--- config.mk ---
export PLATFORM = ihp-sg13g2
export DESIGN_NAME = scaler_h_ctrl
export DESIGN_NICKNAME = d
export VERILOG_FILES = /design/src/rtl/scaler_h_ctrl_pkg.sv /design/src/rtl/scaler_h_ctrl_div.sv /design/src/rtl/scaler_h_ctrl.sv
export SDC_FILE = /design/constraint.sdc
export NUM_CORES = 1
export LEC_CHECK = 0
export BUFFER_PORTS_ARGS = -buffer_cell sg13g2_buf_2
export CAP_MARGIN = 20
export CORE_UTILIZATION = 59
export DETAILED_ROUTE_END_ITERATION = 16
export HOLD_SLACK_MARGIN = 0.1
export PLACE_DENSITY = 0.85
export SYNTH_ARGS = -nofsm -noshare
export SYNTH_HDL_FRONTEND = slang
export SYNTH_SLANG_ARGS = --single-unit
--- constraint.sdc ---
create_clock -name clk -period 2.25 [get_ports clk]
set_input_delay 0.3375 -clock clk [delete_from_list [all_inputs] [get_ports clk]]
set_output_delay 0.3375 -clock clk [all_outputs]
set_load 0.005 [all_outputs]
--- src/rtl/scaler_h_ctrl_pkg.sv ---
// Shared types and constants for the horizontal scaler configuration controller.
package scaler_h_ctrl_pkg;

  typedef enum logic [1:0] {
    IDLE  = 2'd0,
    DIV   = 2'd1,
    CHECK = 2'd2,
    ARMED = 2'd3
  } ctrl_state_e;

  localparam int ERR_INVALID = 0;
  localparam int ERR_LATE    = 1;
  localparam int ERR_DROP    = 2;

  function automatic int calc_frac(input int pixel_step);
    return $clog2(pixel_step);
  endfunction

endpackage

--- src/rtl/scaler_h_ctrl_div.sv ---
// Sequential restoring divider: one quotient bit per cycle, MSB first.
// start loads the operands; done is high in the cycle whose edge produces the last bit.
module scaler_h_ctrl_div
  import scaler_h_ctrl_pkg::*;
#(
  parameter int DVD_W = 25,
  parameter int DVS_W = 13
) (
  input  logic             clk,
  input  logic             rst_n,
  input  logic             start,
  input  logic [DVD_W-1:0] dividend,
  input  logic [DVS_W-1:0] divisor,
  output logic             busy,
  output logic             done,
  output logic [DVD_W-1:0] quotient
);

  localparam int CNT_W = $clog2(DVD_W + 1);
  localparam logic [CNT_W-1:0] LAST = CNT_W'(DVD_W - 1);

  logic [DVS_W-1:0] rem;
  logic [DVS_W-1:0] dvs;
  logic [DVD_W-1:0] shreg;
  logic [CNT_W-1:0] cnt;
  logic [DVS_W:0]   trial;
  logic [DVS_W-1:0] diff;
  logic             take;

  // The remainder stays below the divisor, so the low DVS_W bits of the
  // subtraction are exact whenever the subtraction is taken.
  always_comb begin
    trial = {rem, shreg[DVD_W-1]};
    take  = (trial >= {1'b0, dvs});
    diff  = trial[DVS_W-1:0] - dvs;
  end

  always_ff @(posedge clk or negedge rst_n) begin
    if (!rst_n) begin
      rem   <= '0;
      dvs   <= '0;
      shreg <= '0;
      cnt   <= '0;
      busy  <= 1'b0;
    end else if (start) begin
      rem   <= '0;
      dvs   <= divisor;
      shreg <= dividend;
      cnt   <= '0;
      busy  <= 1'b1;
    end else if (busy) begin
      shreg <= {shreg[DVD_W-2:0], take};
      rem   <= take ? diff : trial[DVS_W-1:0];
      cnt   <= cnt + 1'b1;
      if (cnt == LAST) busy <= 1'b0;
    end
  end

  assign done     = busy && (cnt == LAST);
  assign quotient = shreg;

endmodule

--- src/rtl/scaler_h_ctrl.sv ---
// Frame-synchronous scale-step controller: divides in_w*PIXEL_STEP by out_w and commits at vs fall.
// Optional line-width measurement is built when SCALER_H_CTRL_MEASURE_EN is defined.
module scaler_h_ctrl
  import scaler_h_ctrl_pkg::*;
#(
  parameter int PIXEL_STEP    = 4096,
  parameter int STEP_WIDTH    = 16,
  parameter int LINE_SIZE_MAX = 4096,
  parameter int W_WIDTH       = $clog2(LINE_SIZE_MAX) + 1
) (
  input  logic                  clk,
  input  logic                  rst_n,
  input  logic [W_WIDTH-1:0]    cfg_in_w_i,
  input  logic [W_WIDTH-1:0]    cfg_out_w_i,
  input  logic                  cfg_wr_i,
  output logic                  cfg_busy_o,
  input  logic                  vs_i,
  input  logic                  hs_i,
  input  logic                  de_i,
  output logic [STEP_WIDTH-1:0] scale_step_o,
  output logic                  bypass_o,
  output logic                  commit_o,
  output logic [2:0]            err_o,
`ifdef SCALER_H_CTRL_MEASURE_EN
  output logic [W_WIDTH-1:0]    meas_w_o,
`endif
  output ctrl_state_e           dbg_state
);

  localparam int FRAC  = calc_frac(PIXEL_STEP);
  localparam int DVD_W = W_WIDTH + FRAC;
  localparam logic [STEP_WIDTH-1:0] UNITY = STEP_WIDTH'(PIXEL_STEP);

  ctrl_state_e            state;
  logic                   vs_d;
  logic                   frame_start;
  logic [W_WIDTH-1:0]     in_w_q;
  logic [W_WIDTH-1:0]     out_w_q;
  logic [STEP_WIDTH-1:0]  pend_step;
  logic                   pend_bypass;
  logic                   wr_idle;
  logic                   wr_invalid;
  logic                   div_start;
  logic                   div_busy;
  logic                   div_done;
  logic [DVD_W-1:0]       div_quot;
  logic                   quot_sat;
  logic                   meas_mismatch;

  // Falling edge of vs, judged against the previous cycle's sampled value.
  assign frame_start = vs_d && !vs_i;
  assign wr_idle     = (state == IDLE) || (state == ARMED);
  assign wr_invalid  = (cfg_out_w_i == '0);
  assign div_start   = cfg_wr_i && wr_idle && !wr_invalid;
  assign quot_sat    = |div_quot[DVD_W-1:STEP_WIDTH];
  assign cfg_busy_o  = div_busy || (state == CHECK);
  assign dbg_state   = state;

  scaler_h_ctrl_div #(
    .DVD_W (DVD_W),
    .DVS_W (W_WIDTH)
  ) u_div (
    .clk      (clk),
    .rst_n    (rst_n),
    .start    (div_start),
    .dividend ({cfg_in_w_i, {FRAC{1'b0}}}),
    .divisor  (cfg_out_w_i),
    .busy     (div_busy),
    .done     (div_done),
    .quotient (div_quot)
  );

`ifdef SCALER_H_CTRL_MEASURE_EN
  logic               hs_d;
  logic               hs_rise;
  logic               vs_rise;
  logic [W_WIDTH-1:0] pix_cnt;
  logic [W_WIDTH-1:0] last_line;
  logic [W_WIDTH-1:0] line_now;
  logic [W_WIDTH-1:0] pend_in_w;
  logic [W_WIDTH-1:0] committed_in_w;

  assign hs_rise  = hs_i && !hs_d;
  assign vs_rise  = vs_i && !vs_d;
  assign line_now = hs_rise ? pix_cnt : last_line;
  // A zero committed width means nothing has been committed since reset.
  assign meas_mismatch = vs_rise && (committed_in_w != '0) && (line_now != committed_in_w);

  always_ff @(posedge clk or negedge rst_n) begin
    if (!rst_n) begin
      hs_d      <= 1'b1;
      pix_cnt   <= '0;
      last_line <= '0;
      meas_w_o  <= '0;
    end else begin
      hs_d <= hs_i;
      if (hs_rise) begin
        last_line <= pix_cnt;
        pix_cnt   <= '0;
      end else if (!hs_i && de_i) begin
        pix_cnt <= pix_cnt + 1'b1;
      end
      if (vs_rise) meas_w_o <= line_now;
    end
  end
`else
  logic unused_stream;
  assign unused_stream = &{1'b0, hs_i, de_i};
  assign meas_mismatch = 1'b0;
`endif

  always_ff @(posedge clk or negedge rst_n) begin
    if (!rst_n) begin
      state        <= IDLE;
      vs_d         <= 1'b1;
      in_w_q       <= '0;
      out_w_q      <= '0;
      pend_step    <= UNITY;
      pend_bypass  <= 1'b1;
      scale_step_o <= UNITY;
      bypass_o     <= 1'b1;
      commit_o     <= 1'b0;
      err_o        <= '0;
`ifdef SCALER_H_CTRL_MEASURE_EN
      pend_in_w      <= '0;
      committed_in_w <= '0;
`endif
    end else begin
      vs_d     <= vs_i;
      commit_o <= 1'b0;
      case (state)
        IDLE, ARMED: begin
          // A commit and a write in the same cycle: the old pending value
          // lands first, then the write starts a fresh divide.
          if (frame_start && (state == ARMED)) begin
            scale_step_o <= pend_step;
            bypass_o     <= pend_bypass;
            commit_o     <= 1'b1;
            state        <= IDLE;
`ifdef SCALER_H_CTRL_MEASURE_EN
            committed_in_w <= pend_in_w;
`endif
          end
          if (cfg_wr_i) begin
            in_w_q  <= cfg_in_w_i;
            out_w_q <= cfg_out_w_i;
            err_o   <= '0;
            if (wr_invalid) err_o[ERR_INVALID] <= 1'b1;
            else            state <= DIV;
          end
        end
        DIV: begin
          if (div_done) state <= CHECK;
        end
        CHECK: begin
          if (quot_sat) begin
            pend_step          <= '1;
            err_o[ERR_INVALID] <= 1'b1;
          end else begin
            pend_step <= div_quot[STEP_WIDTH-1:0];
          end
          pend_bypass <= (in_w_q == out_w_q);
`ifdef SCALER_H_CTRL_MEASURE_EN
          pend_in_w <= in_w_q;
`endif
          state <= ARMED;
        end
        default: state <= IDLE;
      endcase
      if (cfg_busy_o && cfg_wr_i)    err_o[ERR_DROP] <= 1'b1;
      if (cfg_busy_o && frame_start) err_o[ERR_LATE] <= 1'b1;
      if (meas_mismatch)             err_o[ERR_DROP] <= 1'b1;
    end
  end

endmodule
==> flow_summary_export.csv, run 1 <==
group,metric,value,unit
status,outcome,"finished, violations left",
status,violations,"max-fanout violations",
layout,num-nets-final,764,
logic_synthesis,net_count_of_the_mapped_netlist,619,
layout,fillerInstances,754,
cts,postCtsSetupBuffers,0,
placement,pre_cts_ws,0.2812,ns
placement,place.port_buffers,53,
power,power_density,373.8,mW/mm²
logic_synthesis,synthesis.yosys.warnings,1,
global_route,grt_pass1_vias,4844,
timing,worst_hold_check_slack,0.1327,ns
cts,clock_sinks,124,
logic_synthesis,post_synth_inst_count,587,
floorplan,dieHeight,169.8,µm
timing,finalSetupViolations,0,
run,cap_viol_max_count,0,
timing,finClkSkew,0.01022,ns
hold_path,holdCritPathClass,"input pin to flop",
critical_path,r2r_cells,11,
hold_path,hold_start,"cfg_out_w_i[9]",
logic_synthesis,synth_seq_area_share,56.62,%
route,num_vias,4621,
critical_path,rr_startpoint,"u_div.rem[1]",
critical_path,worst_path_largest_cell_delay,0.27,ns
logic_synthesis,number_of_distinct_library_cells_after_synthesis,34,
timing,final-max-slew-violation-count,0,
critical_path,crit_family,"simple AND/OR/NAND/NOR gates",
placement,place_congestion,0.5061,
timing,final.period_utilization,92.38,%
critical_path,crit_top_cell,"a221oi_1",
cts,cts.clk_slew.worst_paths,0.04,ns
cts,post_cts_hold_fix_bufs,15,
timing,setup-tns-final,0,ns
hold_path,hold_ep,"out_w_q[9]",
logic_synthesis,synth.cell_area,0.01073,mm²
cts,cts_repair_resize_count,0,
route,detail_route.wirelength,19200,µm
global_route,globalRouteTotalUtil,9.360,%
global_route,grt_max_degree,17,
critical_path,crit_cells,11,
timing,drv_fanout,1,
floorplan,core_area,0.01778,mm²
cts,ctsLongestPathBuffers,3,
route,remaining_drc_errors,0,
critical_path,critPathBufInv,1,
route,routedLengthmetal2,10310,µm
critical_path,crit_chain,"nand2b_1 > nand3b_1 > a221oi_1 > or3_2 > a221oi_1 > or4_1 > a21oi_2 > buf_1 > nand2_1 > xor2_1 > a21oi_1",
route,firstDrtPassIters,4,
route,avgViaCountPerCell,6.296,
floorplan,floorplan.io_pins,56,
hold_path,whs_path_depth,2,
timing,unrepaired_setup_endpoints_after_global_routing,"false",
floorplan,rows,35,
critical_path,highest_fanout_seen_on_the_critical_path,8,
cts,cell_at_the_root_of_the_clock_tree,"buf_4",
logic_synthesis,synth_top_cell_area_share,56.62,%
global_route,initial_antenna_violation_count,0,
cts,cts_inserted_buffers,49,
cts,h-tree-depth,5,
logic_synthesis,synth_top_cell_by_area,"dfrbpq_1",
route,route.metal3.wl,8087,µm
critical_path,regToRegEndpoint,"u_div.rem[1]",
power,static_leakage_power,422.6,nW
global_route,grt.overflow.total,0,
route,antenna_left,0,
cts,cts_tree,"done",
timing,finalWorstPathRequiredPeriod,2.079,ns
placement,hpwlAfterDp,13650,µm
critical_path,worstSetupEndpointType,"flop",
critical_path,critPathKind,"flop to flop",
critical_path,timing.critical_path.required,2.55,ns
floorplan,floorplan.die.width,169.8,µm
layout,syn_to_final_growth,16.46,%
timing,setup_ws,0.1714,ns
critical_path,critPathLaunchType,"flop",
timing,report.final.hold_viol_count,0,
timing,max_freq,0.4811,GHz
logic_synthesis,synthTopCellsByArea,"dfrbpq_1 (57%), mux2_1 (7.4%), nand2_1 (4.5%)",
route,drt_first_iter_violations,218,
floorplan,initial_core_util,60.34,%
logic_synthesis,synth_seq_cells,124,
timing,max_slew_margin,86.65,%
critical_path,worstPathArrival,2.38,ns
route,wl_metal4,773,µm
critical_path,r2r_slack,0.17,ns
logic_synthesis,syn_avg_cell_area,18.28,µm²
floorplan,die_area,0.02885,mm²
floorplan,num_tap_cells,0,
critical_path,slowest_stage,"or4_1",
layout,drive_gt1_share,14.85,%
cts,insertion_delay,0.42,ns
timing,worstMarginPinSlew,0.3346,ns
power,vdd_ir_drop_max,4.544,mV
layout,num_antenna_cells,0,
route,avgRoutedWirePerCell,26.16,µm
global_route,grt_first_pass_wirelength,31180,µm
routing by layer:
layer | global-route usage, % | vias up | share of wire, %
Metal1 | - | 2387 | -
Metal2 | 24.46 | 2101 | 54
Metal3 | 14.03 | 130 | 42
Metal4 | 0.1266 | 3 | 4.0
Metal5 | 0 | - | 0.14
worst register-to-register path, stage by stage, from the launching register on:
cell	delay, ns
dfrbpq_1	0.25
nand2b_1	0.13
nand3b_1	0.12
a221oi_1	0.26
or3_2	0.19
a221oi_1	0.09
or4_1	0.27
a21oi_2	0.19
buf_1	0.18
nand2_1	0.10
xor2_1	0.12
a21oi_1	0.07
per-stage QoR:
stage	power, mW	instances	area [µm²]	util (%)
after floorplan	2.915	587	10730	-
after global placement	2.973	666	11370	63.95
after detailed placement	2.975	666	11370	63.95
after CTS	4.668	734	12490	70.27
after global routing	4.798	734	12490	70.27
final	4.671	734	12490	70.27
logic make-up after synthesis:
group	Yosys count	share of synthesized area, %
simple gates	208	16.63
flops	124	56.62
compound gates	107	9.957
buf+inv	66	4.211
xor+xnor	38	5.141
mux	44	7.442
layout make-up:
class                           count  area (µm²)  share of cell area, %
Clock buffer                       49       856.4                  6.854
Timing Repair Buffer              129        1170                  9.367
Multi-Input combinational cell    397        4202                  33.63
Clock inverter                      4       21.77                 0.1743
Sequential cell                   124        6075                  48.62
Inverter                           31       168.7                  1.351
registers in the layout, summed over array words and instances (netlist names), 5 cells and up:
| register | cells |
|---|---|
| in_w_q | 13 |
| pend_step | 16 |
| u_div.cnt | 5 |
| out_w_q | 13 |
| u_div.quotient | 25 |
| u_div.dvs | 13 |
| scale_step_o | 16 |
| u_div.rem | 13 |
worst max-delay path by stage:
stage / from / to / slack [ns]
2_1_floorplan: u_div.rem[1] / u_div.rem[8] / 0.64
3_3_place_gp: u_div.rem[1] / u_div.rem[3] / 0.34
3_5_place_dp: u_div.rem[1] / u_div.rem[3] / 0.28
4_1_cts: u_div.rem[1] / u_div.rem[3] / 0.27
5_1_grt: u_div.rem[1] / u_div.rem[1] / 0.02
6_report: u_div.rem[1] / u_div.rem[1] / 0.17
power breakdown:
part | switching [mW] | internal, mW
sequential | 0.000168 | 2.88
combinational | 0.0473 | 0.0327
clock | 0.650 | 1.06
cells in the mapped netlist (all sizes together):
library cell	number
or3	3
a22oi	14
nor3	9
xnor2	24
and3	2
a21o	6
nand3	27
nor2b	8
and2	26
a221oi	7
o21ai	34
a21oi	46
inv	31
or2	2
nand4	5
nor4	7
xor2	14
nand2b	11
or4	2
nand2	67
nor2	36
dfrbpq	124
and4	2
mux2	44
nand3b	1
buf	35
cells in the final DEF, fill, tap and decap left out:
cell type	synthesis	final
buf_8	1	16
nor4_2	1	1
or4_1	2	2
mux2_1	44	44
nor2_1	36	36
nand2b_1	10	10
or3_2	1	1
a22oi_1	14	14
inv_1	31	35
and4_1	2	2
nand3b_1	1	1
and2_1	26	26
nand2b_2	1	1
a21oi_1	44	44
dfrbpq_1	124	124
xor2_1	14	14
nor2b_1	8	8
nand4_1	5	5
a21oi_2	2	2
and3_1	2	2
nand3_1	27	27
o21ai_1	34	34
buf_4	1	33
nor4_1	6	6
nor3_1	9	9
xnor2_1	24	24
a221oi_1	7	7
a21o_1	5	5
nand2_1	67	67
or2_1	2	2
dlygate4sd3_1	0	15
buf_2	3	54
buf_1	30	60
a21o_2	1	1
or3_1	2	2
(Power assumes the default switching activity.)
==> run 2, diff against run 1 <==
==> constraint.sdc (replaced) <==
create_clock -name clk -period 2.25 [get_ports clk]
set_input_delay 0.45 -clock clk [delete_from_list [all_inputs] [get_ports clk]]
set_output_delay 0.45 -clock clk [all_outputs]
set_load 0.005 [all_outputs]
==> run 2 against run 1 <==
  * The flow still finishes with violations (max-fanout violations)
  * Largest power group unchanged
  * Clock power hardly changed
  * Critical path type unchanged
  * Register-to-register slack better by 0.04 ns
  * First-iteration DRC count is 35% higher
  * Count of clock-buffer cells in the layout stayed put
  * Non-clock buffer count is 16 lower
==> flow_summary_export.csv, run 2 (same netlist as run 1, synthesis figures left out) <==
group,metric,value,unit
timing,drv_fanout,1,
power,p_int,3.960,mW
cts,cts_tree,"done",
power,power_density,378.7,mW/mm²
cts,clock_sinks,124,
placement,hpwlAfterDp,13900,µm
timing,unrepaired_setup_endpoints_after_global_routing,"false",
cts,post_cts_hold_fix_bufs,0,
route,drt_first_iter_violations,295,
floorplan,core_area,0.01778,mm²
layout,largest_reg_flops,25,
power,pwr-share-seq,62.1,%
route,avgRoutedWirePerCell,25.91,µm
power,net-switching-power,0.6798,mW
floorplan,floorplan.io_pins,56,
power,static_leakage_power,430.1,nW
layout,num-nets-final,748,
power,design_power_total,4.641,mW
layout,syn_to_final_growth,14.22,%
placement,pre_cts_ws,0.2760,ns
layout,num_antenna_cells,0,
global_route,globalRouteTotalUtil,8.967,%
timing,report.final.hold_viol_count,0,
timing,finalSetupViolations,0,
cts,insertion_delay,0.43,ns
route,remaining_drc_errors,0,
layout,highest_count_cells_in_the_layout_ignoring_fill_and_taps,"dfrbpq_1 (124), nand2_1 (67), buf_2 (61)",
global_route,grt_pass1_vias,4648,
placement,place_congestion,0.5162,
layout,mostFrequentLayoutCell,"dfrbpq_1",
critical_path,worstPathArrival,2.34,ns
floorplan,num_tap_cells,0,
floorplan,dieHeight,169.8,µm
run,cap_viol_max_count,0,
power,comb_pwr_share,1.4,%
timing,setup-tns-final,0,ns
route,num_vias,4557,
timing,setup_ws,0.2112,ns
global_route,grt_first_pass_wirelength,30050,µm
cts,cts.clk_slew.worst_paths,0.04,ns
status,outcome,"finished, violations left",
timing,max_slew_margin,82.87,%
power,proportion_of_total_power_due_to_net_switching,14.65,%
cts,h-tree-depth,5,
cts,ctsLongestPathBuffers,3,
global_route,grt.overflow.total,0,
timing,finalWorstPathRequiredPeriod,2.039,ns
route,avgViaCountPerCell,6.347,
floorplan,initial_core_util,60.34,%
global_route,grt_max_degree,17,
route,detail_route.wirelength,18600,µm
critical_path,worstSetupEndpointType,"flop",
cts,cell_at_the_root_of_the_clock_tree,"buf_4",
cts,cts_inserted_buffers,49,
timing,finClkSkew,0.01030,ns
timing,final-max-slew-violation-count,0,
timing,final.period_utilization,90.61,%
critical_path,critPathLaunchType,"flop",
route,antenna_left,0,
floorplan,floorplan.die.width,169.8,µm
power,vdd_ir_drop_max,4.113,mV
timing,max_freq,0.4905,GHz
status,violations,"max-fanout violations",
floorplan,die_area,0.02885,mm²
hold_path,holdCritPathClass,"input pin to flop",
route,firstDrtPassIters,4,
critical_path,critPathKind,"flop to flop",
placement,place.port_buffers,53,
critical_path,timing.critical_path.required,2.55,ns
floorplan,rows,35,
cts,postCtsSetupBuffers,0,
cts,cts_repair_resize_count,0,
critical_path,highest_fanout_seen_on_the_critical_path,8,
power,power.share.clock,36.5,%
global_route,initial_antenna_violation_count,0,
timing,worstMarginPinSlew,0.4295,ns
layout,drive_gt1_share,16.16,%
run 2: changes by cell type in the layout (fill, tap and decap cells not counted), sizes merged:
cell,change
dlygate4sd3,-15
buf,-1
run 2: layout make-up:
class,instances,area [µm²]
Sequential cell,124,6075
Fill cell,794,5527
Multi-Input combinational cell,397,4202
Timing Repair Buffer,113,930.8
Clock buffer,49,856.4
Inverter,31,168.7
Clock inverter,4,21.77
run 2: metrics by stage:
stage / hold slack [ns] / utilization (%) / instance area [µm²] / cells
finish: 0.1459 / 68.92 / 12250 / 718
global route: 0.1218 / 68.92 / 12250 / 718
CTS: 0.1312 / 68.92 / 12250 / 718
detailed placement: 0.3039 / 63.98 / 11380 / 665
global placement: 0.2838 / 63.98 / 11380 / 665
floorplan: 0.2623 / - / 10730 / 587
run 2: power groups by stage:
stage	logic [mW]	clock network, mW	registers [mW]
after floorplan	0.00156	0	2.91
after global placement	0.0619	0	2.91
after detailed placement	0.0643	0	2.91
after CTS	0.0646	1.70	2.88
after global routing	0.0701	1.82	2.88
final	0.0645	1.69	2.88
run 2: layer usage:
metal   vias to the layer above  wire length (µm)  global-route usage [%]
Metal1                     2354                 -                       -
Metal2                     2087             10140                   23.40
Metal3                      113              7879                   13.39
Metal4                        3               575                  0.2215
Metal5                        -                 5                       0
run 2: path summary, 6_finish.rpt:
| check | from | cells after the start | endpoint | slack (ns) |
|---|---|---|---|---|
| min reg2reg | err_o[1] | 2 | err_o[1] | 0.31 |
| max | u_div.rem[1] | 11 | u_div.rem[4] | 0.21 |
| min in group asynchronous | rst_n | 1 | u_div.cnt[3] | 0.27 |
| max reg2reg | u_div.rem[1] | 11 | u_div.rem[4] | 0.21 |
| min | vs_i | 2 | vs_d | 0.15 |
| max in group asynchronous | rst_n | 4 | out_w_q[4] | 1.34 |
run 2: worst max-delay path, cell delays in order, from the launching register on:
cell and delay [ns]:
dfrbpq_1 0.24, nand2b_1 0.12, nand3b_1 0.10, a221oi_1 0.25
or3_2 0.18, a221oi_1 0.09, or4_1 0.27, a21oi_2 0.20
buf_1 0.17, nand2_1 0.08, xor2_1 0.11, a21oi_1 0.09
==> run 3, diff against run 2 <==
- PLACE_DENSITY: 0.85 -> 0.82
==> run 3 against run 2 <==
  * The run still ends with max-fanout violations unresolved
  * Largest cell class unchanged
  * Sequential cell count unchanged
  * Clock power about the same
  * Setup slack improved by 0.0024 ns
  * Critical path type unchanged
  * Clock skew about the same
  * Non-clock buffer count increased by 3
  * Sequential power is essentially flat
  * Critical path depth did not move
  * Wire length is 0.22% lower
  * Die area unchanged
  * Final cell count grew 0.42%
  * Fmax up 0.12%
  * Total power grew 0.27%
==> flow_summary_export.csv, run 3 (same netlist as run 1, synthesis figures left out) <==
group,metric,value,unit
status,outcome,"finished, violations left",
status,violations,"max-fanout violations",
floorplan,num_tap_cells,0,
critical_path,regToRegEndpoint,"u_div.rem[5]",
placement,place_congestion,0.5121,
placement,pre_cts_ws,0.2648,ns
layout,final-seq-area,0.006075,mm²
critical_path,worstSetupEndpointType,"flop",
layout,mostFrequentLayoutCell,"dfrbpq_1",
layout,num-nets-final,751,
cts,post_cts_hold_fix_bufs,0,
timing,finalSetupViolations,0,
placement,place.port_buffers,53,
layout,syn_to_final_growth,14.39,%
floorplan,dieHeight,169.8,µm
hold_path,whs_path_depth,2,
floorplan,floorplan.die.width,169.8,µm
power,pwr-share-seq,61.9,%
placement,dpl.cell_count,668,
floorplan,die_area,0.02885,mm²
power,comb_pwr_share,1.4,%
cts,postCtsSetupBuffers,0,
route,antenna_left,0,
hold_path,holdCritPathClass,"input pin to flop",
timing,setup-tns-final,0,ns
global_route,grt_pass1_vias,4757,
timing,max_slew_margin,84.95,%
layout,highest_count_cells_in_the_layout_ignoring_fill_and_taps,"dfrbpq_1 (124), nand2_1 (67), buf_1 (60)",
power,power.share.clock,36.7,%
cts,clock_sinks,124,
layout,multi_input_comb_area,0.004202,mm²
power,p_int,3.961,mW
route,drt_first_iter_violations,274,
timing,max_freq,0.4911,GHz
route,detail_route.wirelength,18560,µm
floorplan,floorplan.io_pins,56,
power,net-switching-power,0.6920,mW
timing,unrepaired_setup_endpoints_after_global_routing,"false",
cts,h-tree-depth,5,
global_route,globalRouteTotalUtil,8.994,%
timing,final.period_utilization,90.50,%
placement,hpwlAfterDp,13820,µm
floorplan,core_area,0.01778,mm²
layout,largest_reg_flops,25,
critical_path,crit_end,"u_div.rem[5]",
global_route,grt_max_degree,17,
cts,cts_tree,"done",
timing,drv_fanout,1,
critical_path,critPathLaunchType,"flop",
critical_path,critPathKind,"flop to flop",
timing,worst_hold_check_slack,0.1422,ns
cts,cts_inserted_buffers,49,
global_route,initial_antenna_violation_count,0,
layout,fillerInstances,795,
timing,worstMarginPinSlew,0.3773,ns
critical_path,r2r_cells,11,
layout,num_antenna_cells,0,
critical_path,rr_startpoint,"u_div.rem[1]",
route,remaining_drc_errors,0,
layout,fin_cells,721,
timing,setup_ws,0.2136,ns
critical_path,timing.critical_path.required,2.56,ns
power,vdd_ir_drop_max,4.978,mV
cts,cell_at_the_root_of_the_clock_tree,"buf_4",
floorplan,initial_core_util,60.34,%
power,design_power_total,4.653,mW
cts,insertion_delay,0.43,ns
layout,drive_gt1_share,15.40,%
power,static_leakage_power,427.8,nW
critical_path,worstSetupStartpoint,"u_div.rem[1]",
power,power_density,379.1,mW/mm²
route,avgRoutedWirePerCell,25.75,µm
global_route,grt.overflow.total,0,
power,proportion_of_total_power_due_to_net_switching,14.87,%
cts,cts_repair_resize_count,0,
cts,cts.clk_slew.worst_paths,0.04,ns
timing,finClkSkew,0.01007,ns
route,avgViaCountPerCell,6.406,
critical_path,highest_fanout_seen_on_the_critical_path,7,
timing,final-max-slew-violation-count,0,
run,cap_viol_max_count,0,
floorplan,rows,35,
cts,ctsLongestPathBuffers,3,
timing,report.final.hold_viol_count,0,
critical_path,worstPathArrival,2.34,ns
critical_path,r2r_slack,0.21,ns
route,num_vias,4619,
timing,finalWorstPathRequiredPeriod,2.036,ns
global_route,grt_first_pass_wirelength,30240,µm
route,firstDrtPassIters,4,
[run 3: power by group through the flow]
| stage | clock [mW] | sequential, mW | combinational (mW) |
|---|---|---|---|
| 2_1_floorplan | 0 | 2.91 | 0.00156 |
| 3_3_place_gp | 0 | 2.91 | 0.0621 |
| 5_1_grt | 1.84 | 2.88 | 0.0693 |
| 6_report | 1.71 | 2.88 | 0.0637 |
| 3_5_place_dp | 0 | 2.91 | 0.0638 |
| 4_1_cts | 1.71 | 2.88 | 0.0640 |
[run 3: per-stage QoR]
step	utilization [%]	area, µm²
after detailed placement	64.08	11390
final	69.02	12270
after global routing	69.02	12270
after floorplan	-	10730
after CTS	69.02	12270
after global placement	64.08	11390
[run 3: layout make-up]
cell class | count | share of cell area (%)
sequential | 124 | 49.50
multi-input combinational | 397 | 34.24
timing repair buffer | 116 | 7.732
clock buffer | 49 | 6.978
inverter | 31 | 1.375
clock inverter | 4 | 0.1774
[run 3: critical path, cell delays in order, from the launching register on]
cell and delay [ns]:
dfrbpq_1 0.24, nand2b_1 0.13, nand3b_1 0.10, a221oi_1 0.25
or3_2 0.20, a221oi_1 0.09, or4_1 0.27, a21oi_2 0.16
buf_4 0.17, nand2_1 0.07, and4_1 0.10, or3_1 0.14
[run 3: how the worst min path moves through the flow]
stage / to / from / slack (ns)
after floorplan: pend_bypass / pend_bypass / 0.26
after global placement: pend_bypass / pend_bypass / 0.28
after detailed placement: err_o[1] / err_o[1] / 0.29
after CTS: vs_d / vs_i / 0.13
after global routing: vs_d / vs_i / 0.11
final: vs_d / vs_i / 0.14
[run 3: layer usage]
| layer | wire length, µm | track usage (%) | vias to the layer above |
|---|---|---|---|
| Metal5 | 2 | 0 | - |
| Metal4 | 657 | 0.1424 | 2 |
| Metal3 | 8217 | 14.09 | 146 |
| Metal2 | 9685 | 22.69 | 2111 |
| Metal1 | - | - | 2360 |
